===== src/rtl/aes_inv_key_gen.sv =====
// Inverse AES-128 key schedule: loads the round-10 key and streams round keys
// 10 down to 0 over a valid/ready handshake. SubWord is computed by an
// external S-box shared through sub_o/sub_i, with SBOX_LAT cycles of latency.
// Optional build macro AES_INV_KEY_CACHE_EN adds an 11-entry round-key cache
// with a registered random-access read port.
module aes_inv_key_gen #(
  parameter int unsigned SBOX_LAT = 0
) (
  input  logic         clk,
  input  logic         rst,
  input  logic         load_i,
  input  logic [127:0] key10_i,
  output logic         ready_o,
  output logic [127:0] key_o,
  output logic [3:0]   rnd_o,
  output logic         key_valid_o,
  input  logic         key_ready_i,
  output logic         done_o,
  output logic [31:0]  sub_o,
  input  logic [31:0]  sub_i
`ifdef AES_INV_KEY_CACHE_EN
  ,
  input  logic [3:0]   rd_rnd_i,
  output logic [127:0] rd_key_o,
  output logic         rd_vld_o
`endif
);

  localparam int unsigned KEY_W = 128;
  localparam int unsigned WORD_W = 32;
  localparam int unsigned RND_W = 4;
  localparam int unsigned RCON_W = 8;
  localparam int unsigned CNT_W = 2;

  typedef enum logic [1:0] {
    ST_IDLE = 2'd0,
    ST_OUT  = 2'd1,
    ST_SUB  = 2'd2
  } state_e;

  state_e              state_q, state_d;
  logic [KEY_W-1:0]    key_q, key_d;
  logic [RND_W-1:0]    rnd_q, rnd_d;
  logic [RCON_W-1:0]   rcon_q, rcon_d;
  logic [WORD_W-1:0]   sub_q, sub_d;
  logic [CNT_W-1:0]    cnt_q, cnt_d;
  logic                valid_q, valid_d;
  logic                ready_q, ready_d;
  logic                done_q, done_d;

  logic [WORD_W-1:0]   w0, w1, w2, w3;
  logic [WORD_W-1:0]   p0, p1, p2, p3;
  logic                sub_last;

  // Previous-round words recovered from the current round key and S-box result
  always_comb begin
    w0 = key_q[127:96];
    w1 = key_q[95:64];
    w2 = key_q[63:32];
    w3 = key_q[31:0];
    p3 = w3 ^ w2;
    p2 = w2 ^ w1;
    p1 = w1 ^ w0;
    p0 = w0 ^ sub_i ^ {rcon_q, 24'h0};
    sub_last = (cnt_q == CNT_W'(SBOX_LAT));
  end

  // Next-state and next-output logic
  always_comb begin
    state_d = state_q;
    key_d   = key_q;
    rnd_d   = rnd_q;
    rcon_d  = rcon_q;
    sub_d   = sub_q;
    cnt_d   = cnt_q;
    valid_d = valid_q;
    ready_d = ready_q;
    done_d  = 1'b0;

    case (state_q)
      ST_IDLE: begin
        ready_d = 1'b1;
        if (load_i) begin
          key_d   = key10_i;
          rnd_d   = RND_W'(10);
          rcon_d  = 8'h36;
          valid_d = 1'b1;
          ready_d = 1'b0;
          state_d = ST_OUT;
        end
      end
      ST_OUT: begin
        if (key_ready_i) begin
          valid_d = 1'b0;
          if (rnd_q != '0) begin
            sub_d   = {p3[23:0], p3[31:24]};
            cnt_d   = '0;
            state_d = ST_SUB;
          end else begin
            ready_d = 1'b1;
            done_d  = 1'b1;
            state_d = ST_IDLE;
          end
        end
      end
      ST_SUB: begin
        if (sub_last) begin
          key_d   = {p0, p1, p2, p3};
          rnd_d   = rnd_q - RND_W'(1);
          rcon_d  = rcon_q[0] ? (((rcon_q ^ 8'h1B) >> 1) | 8'h80) : (rcon_q >> 1);
          sub_d   = '0;
          valid_d = 1'b1;
          state_d = ST_OUT;
        end else begin
          cnt_d = cnt_q + CNT_W'(1);
        end
      end
      default: begin
        state_d = ST_IDLE;
        ready_d = 1'b1;
        valid_d = 1'b0;
        sub_d   = '0;
      end
    endcase
  end

  // State and output registers
  always_ff @(posedge clk) begin
    if (rst) begin
      state_q <= ST_IDLE;
      key_q   <= '0;
      rnd_q   <= '0;
      rcon_q  <= 8'h36;
      sub_q   <= '0;
      cnt_q   <= '0;
      valid_q <= 1'b0;
      ready_q <= 1'b1;
      done_q  <= 1'b0;
    end else begin
      state_q <= state_d;
      key_q   <= key_d;
      rnd_q   <= rnd_d;
      rcon_q  <= rcon_d;
      sub_q   <= sub_d;
      cnt_q   <= cnt_d;
      valid_q <= valid_d;
      ready_q <= ready_d;
      done_q  <= done_d;
    end
  end

  assign ready_o     = ready_q;
  assign key_o       = key_q;
  assign rnd_o       = rnd_q;
  assign key_valid_o = valid_q;
  assign done_o      = done_q;
  assign sub_o       = sub_q;

`ifdef AES_INV_KEY_CACHE_EN
  localparam int unsigned NKEYS = 11;

  logic [KEY_W-1:0] cache_q [NKEYS];
  logic [KEY_W-1:0] cache_d [NKEYS];
  logic [NKEYS-1:0] cvld_q, cvld_d;
  logic [KEY_W-1:0] rd_key_q, rd_key_d;
  logic             rd_vld_q, rd_vld_d;
  logic             load_acc;
  logic             cache_wr;

  // Cache every emitted key at its round index; serve registered reads
  always_comb begin
    load_acc = (state_q == ST_IDLE) && load_i;
    cache_wr = load_acc || ((state_q == ST_SUB) && sub_last);
    cache_d  = cache_q;
    cvld_d   = cvld_q;
    if (load_acc) begin
      cvld_d = '0;
    end
    if (cache_wr) begin
      cache_d[rnd_d] = key_d;
      cvld_d[rnd_d]  = 1'b1;
    end
    rd_key_d = '0;
    rd_vld_d = 1'b0;
    if (rd_rnd_i <= RND_W'(10)) begin
      rd_key_d = cache_q[rd_rnd_i];
      rd_vld_d = cvld_q[rd_rnd_i];
    end
  end

  // Cache data storage; validity tracked separately so data needs no reset
  always_ff @(posedge clk) begin
    cache_q <= cache_d;
  end

  // Cache valid bits and read port registers
  always_ff @(posedge clk) begin
    if (rst) begin
      cvld_q   <= '0;
      rd_key_q <= '0;
      rd_vld_q <= 1'b0;
    end else begin
      cvld_q   <= cvld_d;
      rd_key_q <= rd_key_d;
      rd_vld_q <= rd_vld_d;
    end
  end

  assign rd_key_o = rd_key_q;
  assign rd_vld_o = rd_vld_q;
`endif

endmodule


===== config.mk =====
export PLATFORM = asap7
export DESIGN_NAME = aes_inv_key_gen
export DESIGN_NICKNAME = d
export VERILOG_FILES = /design/src/rtl/aes_inv_key_gen.sv
export SDC_FILE = /design/constraint.sdc
export NUM_CORES = 1
export LEC_CHECK = 0
export ABC_AREA = 1
export BUFFER_PORTS_ARGS = -buffer_cell BUFx4_ASAP7_75t_R
export CAP_MARGIN = 40
export CORE_MARGIN = 1
export CORE_UTILIZATION = 40
export CORNER = BC
export DETAILED_ROUTE_END_ITERATION = 6
export PLACE_DENSITY = 0.61
export SLEW_MARGIN = 25
export SYNTH_ARGS = -nofsm -noshare
export SYNTH_HDL_FRONTEND = slang
export SYNTH_SLANG_ARGS = --single-unit

===== constraint.sdc =====
# times in ps, capacitances in fF
create_clock -name clk -period 290 [get_ports clk]
set_clock_uncertainty 15 [all_clocks]
set_input_delay 14.5 -clock clk [delete_from_list [all_inputs] [get_ports clk]]
set_output_delay 14.5 -clock clk [all_outputs]
set_load 5 [all_outputs]

==> flow_summary.yaml, run 1 <==
clocking:
  htreeDepth: 4
  cts_sinks: 178
  cts_buffer_depth: 2
  cts-root-buf: "BUFx4"
  cts_buffers: 17
  worstSkewPairLatency_ps: 66
  path_clk_slew_ps: 15
  postCtsSetupBuffers: 0
  cts_tree: "built"
power_and_ir_drop:
  internal_power_w: 0.00233
  ir_drop_mv: 4.51
  swShare_pct: 31.1
  pwr-share-clk_pct: 30.4
  pwr-share-comb_pct: 36.6
  p_per_area_mw_per_mm2: 13600
  p_switching_w: 0.00105
  power.leakage_nw: 153
  pwr-share-seq_pct: 33.0
worst_setup_path:
  crit_slowest_cell: "DFFHQNx2"
  crit_path_end_kind: "register"
  crit_required_ps: 337
  cpMostUsedCell: "BUFx2"
  crit_arrival_ps: 355
  cp_cell_sequence: "BUFx3 -> NAND2x2 -> BUFx6f -> BUFx12f -> NAND2x1 -> BUFx2 -> OA21x2 -> BUFx2 -> AOI211x1 -> BUFx2"
  slowest_delay_ps: 53
  crit_type: "register to register"
  cp-start-kind: "register"
  crit_fanout: 71
drt:
  drc: 0
  drt_wl_total_um: 4530
  ant_nets: 0
  drt-pass1-iter-count: 3
  drtIter0Drc: 136
  via_count: 13900
  avgViaCountPerCell: 6.14
  wl_per_cell_um: 2.00
finish:
  nets: 2266
  layout_commonest_cell: "BUFx2"
  final_cell_mix: "BUFx2 (494), BUFx4 (330), INVx1 (212)"
  area_growth_pct: 46.8
  fill_cells: 2144
  layout-drive-gt1-share_pct: 55.3
  instances_no_fill: 2265
  antenna_cells: 0
grt:
  gr-usage-m3_pct: 20.9
  grt_first_pass_wirelength_um: 6760
  grt_pass1_vias: 13000
  track_usage_pct: 10.6
  m4_usage_pct: 4.37
  grt-ovfl-total: 0
  grt_use_m2_pct: 23.3
  grt_max_degree: 75
  busiest_layer: "M2"
sta:
  finalCritPeriodShare_pct: 106
  finalHoldViolCount: 0
  setup_viol: 10
  fmax_mhz: 3250
  maxSlewHeadroom_pct: 49.3
  setup_ws_ps: -17.9
  fin_setup_tns_ps: -109
  maxSlewViolCount: 0
  grt_setup_unrepaired: "yes"
  tightest_slew_ps: 162
  period_minus_slack_ps: 308
synth:
  yosysWarningCount: 1
  synth_seq_cells: 178
  syn_avg_cell_area_sq_um: 0.129
  syn-num-nets: 1478
  synth_cells: 1314
  yosysSeqAreaShare_pct: 30.7
  netlist_area_sq_um: 169
  ys_types: 21
die:
  row_count: 75
  start_util_pct: 40.6
  core_sq_um: 416
  io_pins: 331
  die_h_um: 22.5
  die_area_sq_um: 508
  die_width_um: 22.5
placed_design:
  gp_congestion: 0.543
  place_hpwl_um: 3320
  port_buffers: 330
  dpl.cell_count: 1738
job:
  maxCapViolations: 0
outcome:
  failed_checks: "setup timing"
  status: "finished with violations"
worst_hold_path:
  hold_path.class: "input port to register"
## Yosys cell counts, drive strengths merged
| cell | instances | area share (%) |
|---|---|---|
| INV | 213 | 5.5 |
| AOI21 | 50 | 3.5 |
| NOR3 | 3 | 0.28 |
| NAND3 | 36 | 3.4 |
| BUF | 90 | 4.0 |
| AOI211 | 121 | 13 |
| XOR2 | 39 | 3.7 |
| OAI21 | 41 | 2.8 |
| AND3 | 3 | 0.16 |
| XNOR2 | 97 | 9.2 |
| NAND2 | 153 | 8.0 |
| NOR2 | 134 | 7.0 |
| DFFHQN | 178 | 31 |
| AND4 | 1 | 0.060 |
| AND2 | 12 | 0.62 |
| AO21 | 18 | 0.93 |
| OA21 | 125 | 7.6 |
## sequential cells by signal (all words and copies together), names as in the netlist
signal / count
cnt_q: 2
rcon_q: 8
key_o: 128
done_o: 1
rnd_o: 4
sub_o: 32
ready_o: 1
state_q: 2
## what timing repair did
action,CTS,global route
resized for setup,0,8
endpoints found under the hold margin,174,57
hold buffers,355,139
endpoints found under the setup margin,0,22
## power groups by stage
| stage | logic [W] | registers, W | clock network (W) |
|---|---|---|---|
| after global placement | 0.00106 | 0.00114 | 0 |
| after detailed placement | 0.00107 | 0.00114 | 0 |
| after CTS | 0.00119 | 0.00112 | 0.00104 |
| final | 0.00124 | 0.00111 | 0.00103 |
| after global routing | 0.00129 | 0.00112 | 0.00106 |
| after floorplan | 0.000794 | 0.00112 | 0 |
## logic make-up after synthesis
kind of cell	share of synthesized area, %
flops	30.7
compound gates	27.3
buf+inv	9.54
xor+xnor	12.9
simple gates	19.5
## critical path: cells and delay by family (launching register included)
kind | cells | cell delay (ps)
compound gates | 2 | 27
buf+inv | 6 | 122
flops | 1 | 53
simple gates | 2 | 32
## path summary, 6_finish.rpt
path | start | slack [ps] | cells past startpoint | end
worst max-delay path | state_q[0]$_SDFFE_PP0P_ | -18 | 10 | key_o[114]$_SDFFE_PP0P_
worst min-delay path | sub_i[22] | 3 | 6 | key_o[118]$_SDFFE_PP0P_
worst max register to register | state_q[0]$_SDFFE_PP0P_ | -18 | 10 | key_o[114]$_SDFFE_PP0P_
worst min register to register | rcon_q[6]$_SDFFE_PP0P_ | 25 | 1 | rcon_q[6]$_SDFFE_PP0P_
## stage by stage
stage / instance area [sq um] / worst slack [ps] / utilization (%) / power [W] / hold WS [ps]
CTS: 237 / 3.10 / 57.1 / 0.00334 / -32.7
floorplan: 169 / 72.8 / - / 0.00192 / -0.372
global placement: 204 / 42.3 / 49.1 / 0.00221 / 20.5
global route: 248 / -18.3 / 59.7 / 0.00347 / 0.0238
detailed placement: 204 / 40.2 / 49.2 / 0.00221 / 20.1
finish: 248 / -17.9 / 59.7 / 0.00338 / 3.33
## layout make-up
class | count | area [sq um] | share of cell area, %
inverters | 213 | 9.35 | 3.77
clock buffers | 26 | 6.37 | 2.57
clock inverters | 6 | 0.467 | 0.188
well taps | 150 | 4.37 | 1.76
repair buffers | 859 | 74.5 | 30.1
multi-input cells | 833 | 101 | 40.7
flip-flops and latches | 178 | 51.9 | 21.0
## per-layer routing
| metal | up-vias | routed length, um |
|---|---|---|
| M3 | 624 | 2170 |
| M7 | - | 0 |
| M5 | 0 | 186 |
| M2 | 7327 | 1790 |
| M1 | 5746 | - |
| M4 | 203 | 380 |
| M6 | 0 | 0 |
No activity file was read; power rests on OpenSTA's default activity.
==> run 2, diff against run 1 <==
--- a/config.mk
+++ b/config.mk
@@ -8,11 +8,14 @@
 export ABC_AREA = 1
 export BUFFER_PORTS_ARGS = -buffer_cell BUFx4_ASAP7_75t_R
 export CAP_MARGIN = 40
+export CORE_ASPECT_RATIO = 1.5
 export CORE_MARGIN = 1
 export CORE_UTILIZATION = 40
 export CORNER = BC
+export CTS_BUF_LIST = BUFx2_ASAP7_75t_R BUFx4_ASAP7_75t_R BUFx8_ASAP7_75t_R
 export DETAILED_ROUTE_END_ITERATION = 6
 export PLACE_DENSITY = 0.61
+export SKIP_LAST_GASP = 1
 export SLEW_MARGIN = 25
 export SYNTH_ARGS = -nofsm -noshare
 export SYNTH_HDL_FRONTEND = slang
==> flow_summary.yaml, run 2 (synthesis gave the netlist of run 1 again) <==
finish:
  layout-drive-gt1-share_pct: 50.6
  layout_commonest_cell: "BUFx4"
  largest_reg_flops: 128
  nets: 2068
  area_growth_pct: 37.3
  final_cell_mix: "BUFx4 (330), BUFx2 (298), INVx1 (212)"
  instances_no_fill: 2101
  antenna_cells: 0
  design_area_sq_um: 232
grt:
  grt-ovfl-total: 0
  grt_pass1_vias: 12800
  grt_max_degree: 71
  grt_first_pass_wirelength_um: 6610
  track_usage_pct: 10.3
worst_setup_path:
  crit_type: "register to register"
  cp-start-kind: "register"
  crit_slowest_cell: "DFFHQNx1"
  crit_path_end_kind: "register"
  cpMostUsedCell: "BUFx2"
  crit_required_ps: 325
  crit_arrival_ps: 336
  critPathBufInv: 4
  slowest_delay_ps: 53
  crit_fanout: 70
  cp_cell_sequence: "INVx3 -> NAND2x2 -> BUFx6f -> NAND2x1 -> OA21x2 -> BUFx2 -> AOI211x1 -> BUFx2"
  crit_family: "buffers and inverters"
sta:
  setup_viol: 10
  setup_ws_ps: -11.4
  finalCritPeriodShare_pct: 104
  grt_setup_unrepaired: "no"
  maxSlewHeadroom_pct: 23.5
  period_minus_slack_ps: 301
  tightest_slew_ps: 245
  maxSlewViolCount: 0
  hold_slack_ps: -0.729
  fmax_mhz: 3320
  finalHoldViolCount: 1
placed_design:
  dpl.cell_count: 1773
  place_hpwl_um: 3280
  gp_congestion: 0.560
  port_buffers: 330
  post_dp_cell_area_sq_um: 206
clocking:
  postCtsSetupBuffers: 0
  worstSkewPairLatency_ps: 51
  cts_sinks: 178
  path_clk_slew_ps: 16
  cts_tree: "built"
  cts-root-buf: "BUFx8"
  cts_buffers: 17
  htreeDepth: 4
  cts.repair.resized: 0
  hold_buffers: 295
  cts_buffer_depth: 2
die:
  start_util_pct: 40.6
  die_h_um: 27.2
  io_pins: 331
  row_count: 92
  die_area_sq_um: 510
  core_sq_um: 416
  die_width_um: 18.8
drt:
  wirelength_m2_um: 1670
  route.m3.wl_um: 2030
  drtIter0Drc: 189
  ant_nets: 0
  avgViaCountPerCell: 6.21
  via_count: 13100
  drt-pass1-iter-count: 4
  drt_wl_total_um: 4270
  drc: 0
  wl_m4_um: 415
  wl_per_cell_um: 2.03
power_and_ir_drop:
  p_per_area_mw_per_mm2: 12900
  ir_drop_mv: 4.10
  power.leakage_nw: 140
outcome:
  status: "finished with violations"
  failed_checks: "hold timing, setup timing"
job:
  maxCapViolations: 0
worst_hold_path:
  hold_path.class: "input port to register"
## run 2: worst reg2reg max path, stage delays in order, from the launching register on
cell      delay [ps]
DFFHQNx1          53
INVx3             23
NAND2x2           24
BUFx6f            27
NAND2x1           96
OA21x2            19
BUFx2             14
AOI211x1          11
BUFx2             18
## run 2: per-layer routing
metal / share of wire [%] / vias up / GRT usage (%)
M7: 0 / - / 0
M6: 0 / 0 / 0
M5: 3.7 / 2 / 2.97
M4: 9.7 / 164 / 4.68
M3: 47 / 623 / 20.6
M2: 39 / 6913 / 22.2
M1: - / 5350 / -
## run 2: layout make-up
class                           instances  area (sq um)
Inverter                              213          9.35
Timing Repair Buffer                  661          59.6
Clock inverter                         10          1.12
Fill cell                            2172           184
Tap cell                              184          5.37
Sequential cell                       178          51.9
Clock buffer                           22          3.65
Multi-Input combinational cell        833           101
## run 2: worst paths after layout
check                           from                       to  slack (ps)  cells after the start
max          state_q[1]$_SDFFE_PP0P_  key_o[103]$_SDFFE_PP0P_         -11                      8
min                              rst   sub_o[31]$_SDFFE_PP0P_        -0.7                      4
max reg2reg  state_q[1]$_SDFFE_PP0P_  key_o[103]$_SDFFE_PP0P_         -11                      8
min reg2reg   rcon_q[5]$_SDFFE_PP1P_   rcon_q[5]$_SDFFE_PP1P_          26                      1
## run 2: metrics by stage
stage | setup TNS [ps] | setup slack (ps) | total power (W) | hold slack (ps) | util (%)
4_1_cts | 0 | 22.1 | 0.00300 | 0.249 | 55.7
2_1_floorplan | 0 | 72.8 | 0.00192 | -0.372 | -
5_1_grt | 0 | 5.48 | 0.00307 | 0.213 | 55.8
3_3_place_gp | 0 | 35.6 | 0.00220 | 17.6 | 49.3
3_5_place_dp | 0 | 27.6 | 0.00221 | 17.9 | 49.4
6_report | -35.4 | -11.4 | 0.00298 | -0.729 | 55.8
## run 2: report_power, final
| part | switching (W) | leakage (nW) | total (W) | internal [W] |
|---|---|---|---|---|
| Clock | 0.000372 | 3.83 | 0.000715 | 0.000342 |
| Combinational | 0.000561 | 108 | 0.00116 | 0.000598 |
| Sequential | 0.0000819 | 28.6 | 0.00111 | 0.00103 |
==> run 3, diff against run 2 <==
--- a/config.mk
+++ b/config.mk
@@ -15,6 +15,7 @@
 export CTS_BUF_LIST = BUFx2_ASAP7_75t_R BUFx4_ASAP7_75t_R BUFx8_ASAP7_75t_R
 export DETAILED_ROUTE_END_ITERATION = 6
 export PLACE_DENSITY = 0.61
+export SETUP_SLACK_MARGIN = 40.0
 export SKIP_LAST_GASP = 1
 export SLEW_MARGIN = 25
 export SYNTH_ARGS = -nofsm -noshare
==> flow_summary.yaml, run 3 (synthesis gave the netlist of run 1 again) <==
worst_hold_path:
  hold_path_depth: 4
  hold_path_end: "sub_o[31]$_SDFFE_PP0P_"
  hold_path.class: "input port to register"
  min-delay-start: "rst"
power_and_ir_drop:
  power.leakage_nw: 143
  ir_drop_mv: 4.11
  p_total_w: 0.00299
  p_per_area_mw_per_mm2: 12800
worst_setup_path:
  crit_path_end_kind: "register"
  regToRegEndpoint: "key_o[101]$_SDFFE_PP0P_"
  crit_arrival_ps: 285
  r2r-start: "state_q[1]$_SDFFE_PP0P_"
  cp-start-kind: "register"
  crit_fanout: 70
  crit_required_ps: 320
  r2r_cells: 8
  reg2reg_slack_ps: 36
  crit_type: "register to register"
sta:
  grt_setup_unrepaired: "no"
  finalCritPeriodShare_pct: 87.7
  tightest_slew_ps: 212
  maxSlewHeadroom_pct: 33.9
  fmax_mhz: 3930
  setup_viol: 0
  hold_slack_ps: -0.841
  finalHoldViolCount: 1
  maxSlewViolCount: 0
  fin_setup_tns_ps: 0
  period_minus_slack_ps: 254
finish:
  final_util_pct: 56.2
  final_cell_mix: "BUFx4 (330), BUFx2 (299), INVx1 (212)"
  nets: 2079
  antenna_cells: 0
  layout-drive-gt1-share_pct: 51.2
  largest_reg_flops: 128
  layout_commonest_cell: "BUFx4"
  area_growth_pct: 38.3
placed_design:
  port_buffers: 330
  gp_congestion: 0.560
  place_hpwl_um: 3280
die:
  row_count: 92
  core_sq_um: 416
  die_h_um: 27.2
  start_util_pct: 40.6
  die_width_um: 18.8
  die_area_sq_um: 510
  io_pins: 331
clocking:
  cts_buffers: 17
  cts_buffer_depth: 2
  cts_sinks: 178
  path_clk_slew_ps: 16
  worstSkewPairLatency_ps: 51
  cts-root-buf: "BUFx8"
  htreeDepth: 4
  cts_tree: "built"
drt:
  avgViaCountPerCell: 6.22
  wl_per_cell_um: 2.03
  drtIter0Drc: 186
  drc: 0
  drt_wl_total_um: 4300
  drt-pass1-iter-count: 4
  via_count: 13100
  ant_nets: 0
grt:
  grt-ovfl-total: 0
  track_usage_pct: 10.4
  grt_first_pass_wirelength_um: 6630
  grt_pass1_vias: 12800
  grt_max_degree: 71
outcome:
  failed_checks: "hold timing"
  status: "finished with violations"
job:
  maxCapViolations: 0
[run 3: cell types whose count changed in the layout (fill, tap and decap cells not counted), moves of 3 or more]
cell,change
NAND2x1,-5
NAND2x2,+5
BUFx10,+3
BUFx3,+3
BUFx4f,+3
[run 3: power breakdown]
part / internal [W] / total [W] / switching [W]
Combinational: 0.000604 / 0.00117 / 0.000564
Sequential: 0.00103 / 0.00111 / 0.0000819
Clock: 0.000342 / 0.000715 / 0.000373
Total: 0.00197 / 0.00299 / 0.00102
[run 3: critical path, stage by stage, from the launching register on]
cell and delay (ps):
DFFHQNx2 51, INVx4 13, NAND2x2 10, BUFx6f 16, BUFx10 20, NAND2x2 28
OA21x2 19, BUFx2 14, AOI211x1 11
[run 3: worst max-delay path by stage]
stage	depth (start not counted)	to	slack [ps]	start
finish	8	key_o[101]$_SDFFE_PP0P_	36	state_q[1]$_SDFFE_PP0P_
global route	8	key_o[101]$_SDFFE_PP0P_	26	state_q[1]$_SDFFE_PP0P_
CTS	9	key_o[107]$_SDFFE_PP0P_	44	state_q[1]$_SDFFE_PP0P_
detailed placement	8	key_o[37]$_SDFFE_PP0P_	28	state_q[1]$_SDFFE_PP0P_
global placement	8	key_o[38]$_SDFFE_PP0P_	36	state_q[1]$_SDFFE_PP0P_
floorplan	7	state_q[0]$_SDFFE_PP0P_	73	state_q[1]$_SDFFE_PP0P_
[run 3: area by class of cell]
type	count	area, sq um
inverter	213	9.36
sequential	178	51.9
timing repair buffer	672	61.0
tap	184	5.37
clock buffer	22	3.65
multi-input combinational	833	101
fill	2174	182
clock inverter	10	1.12
[run 3: per-layer routing]
metal,share of wire (%),wire (um),track usage [%],vias up
M7,0,0,0,-
M6,0,0,0,0
M5,3.6,154,2.88,2
M4,10,428,4.70,168
M3,48,2050,20.7,659
M2,39,1660,22.3,6942
M1,-,-,-,5372
[run 3: what timing repair did]
action	CTS	global route
hold endpoints to repair	142	1
pin swaps	1	1
setup buffers	2	8
hold buffers	296	1
setup endpoints to repair	106	34
resized for setup	12	12
[run 3: metrics by stage]
stage	setup slack (ps)	area (sq um)	cells
detailed placement	27.6	206	1773
floorplan	72.8	169	1314
global placement	35.6	205	1771
CTS	43.5	232	2103
global route	25.9	234	2112
finish	35.6	234	2112
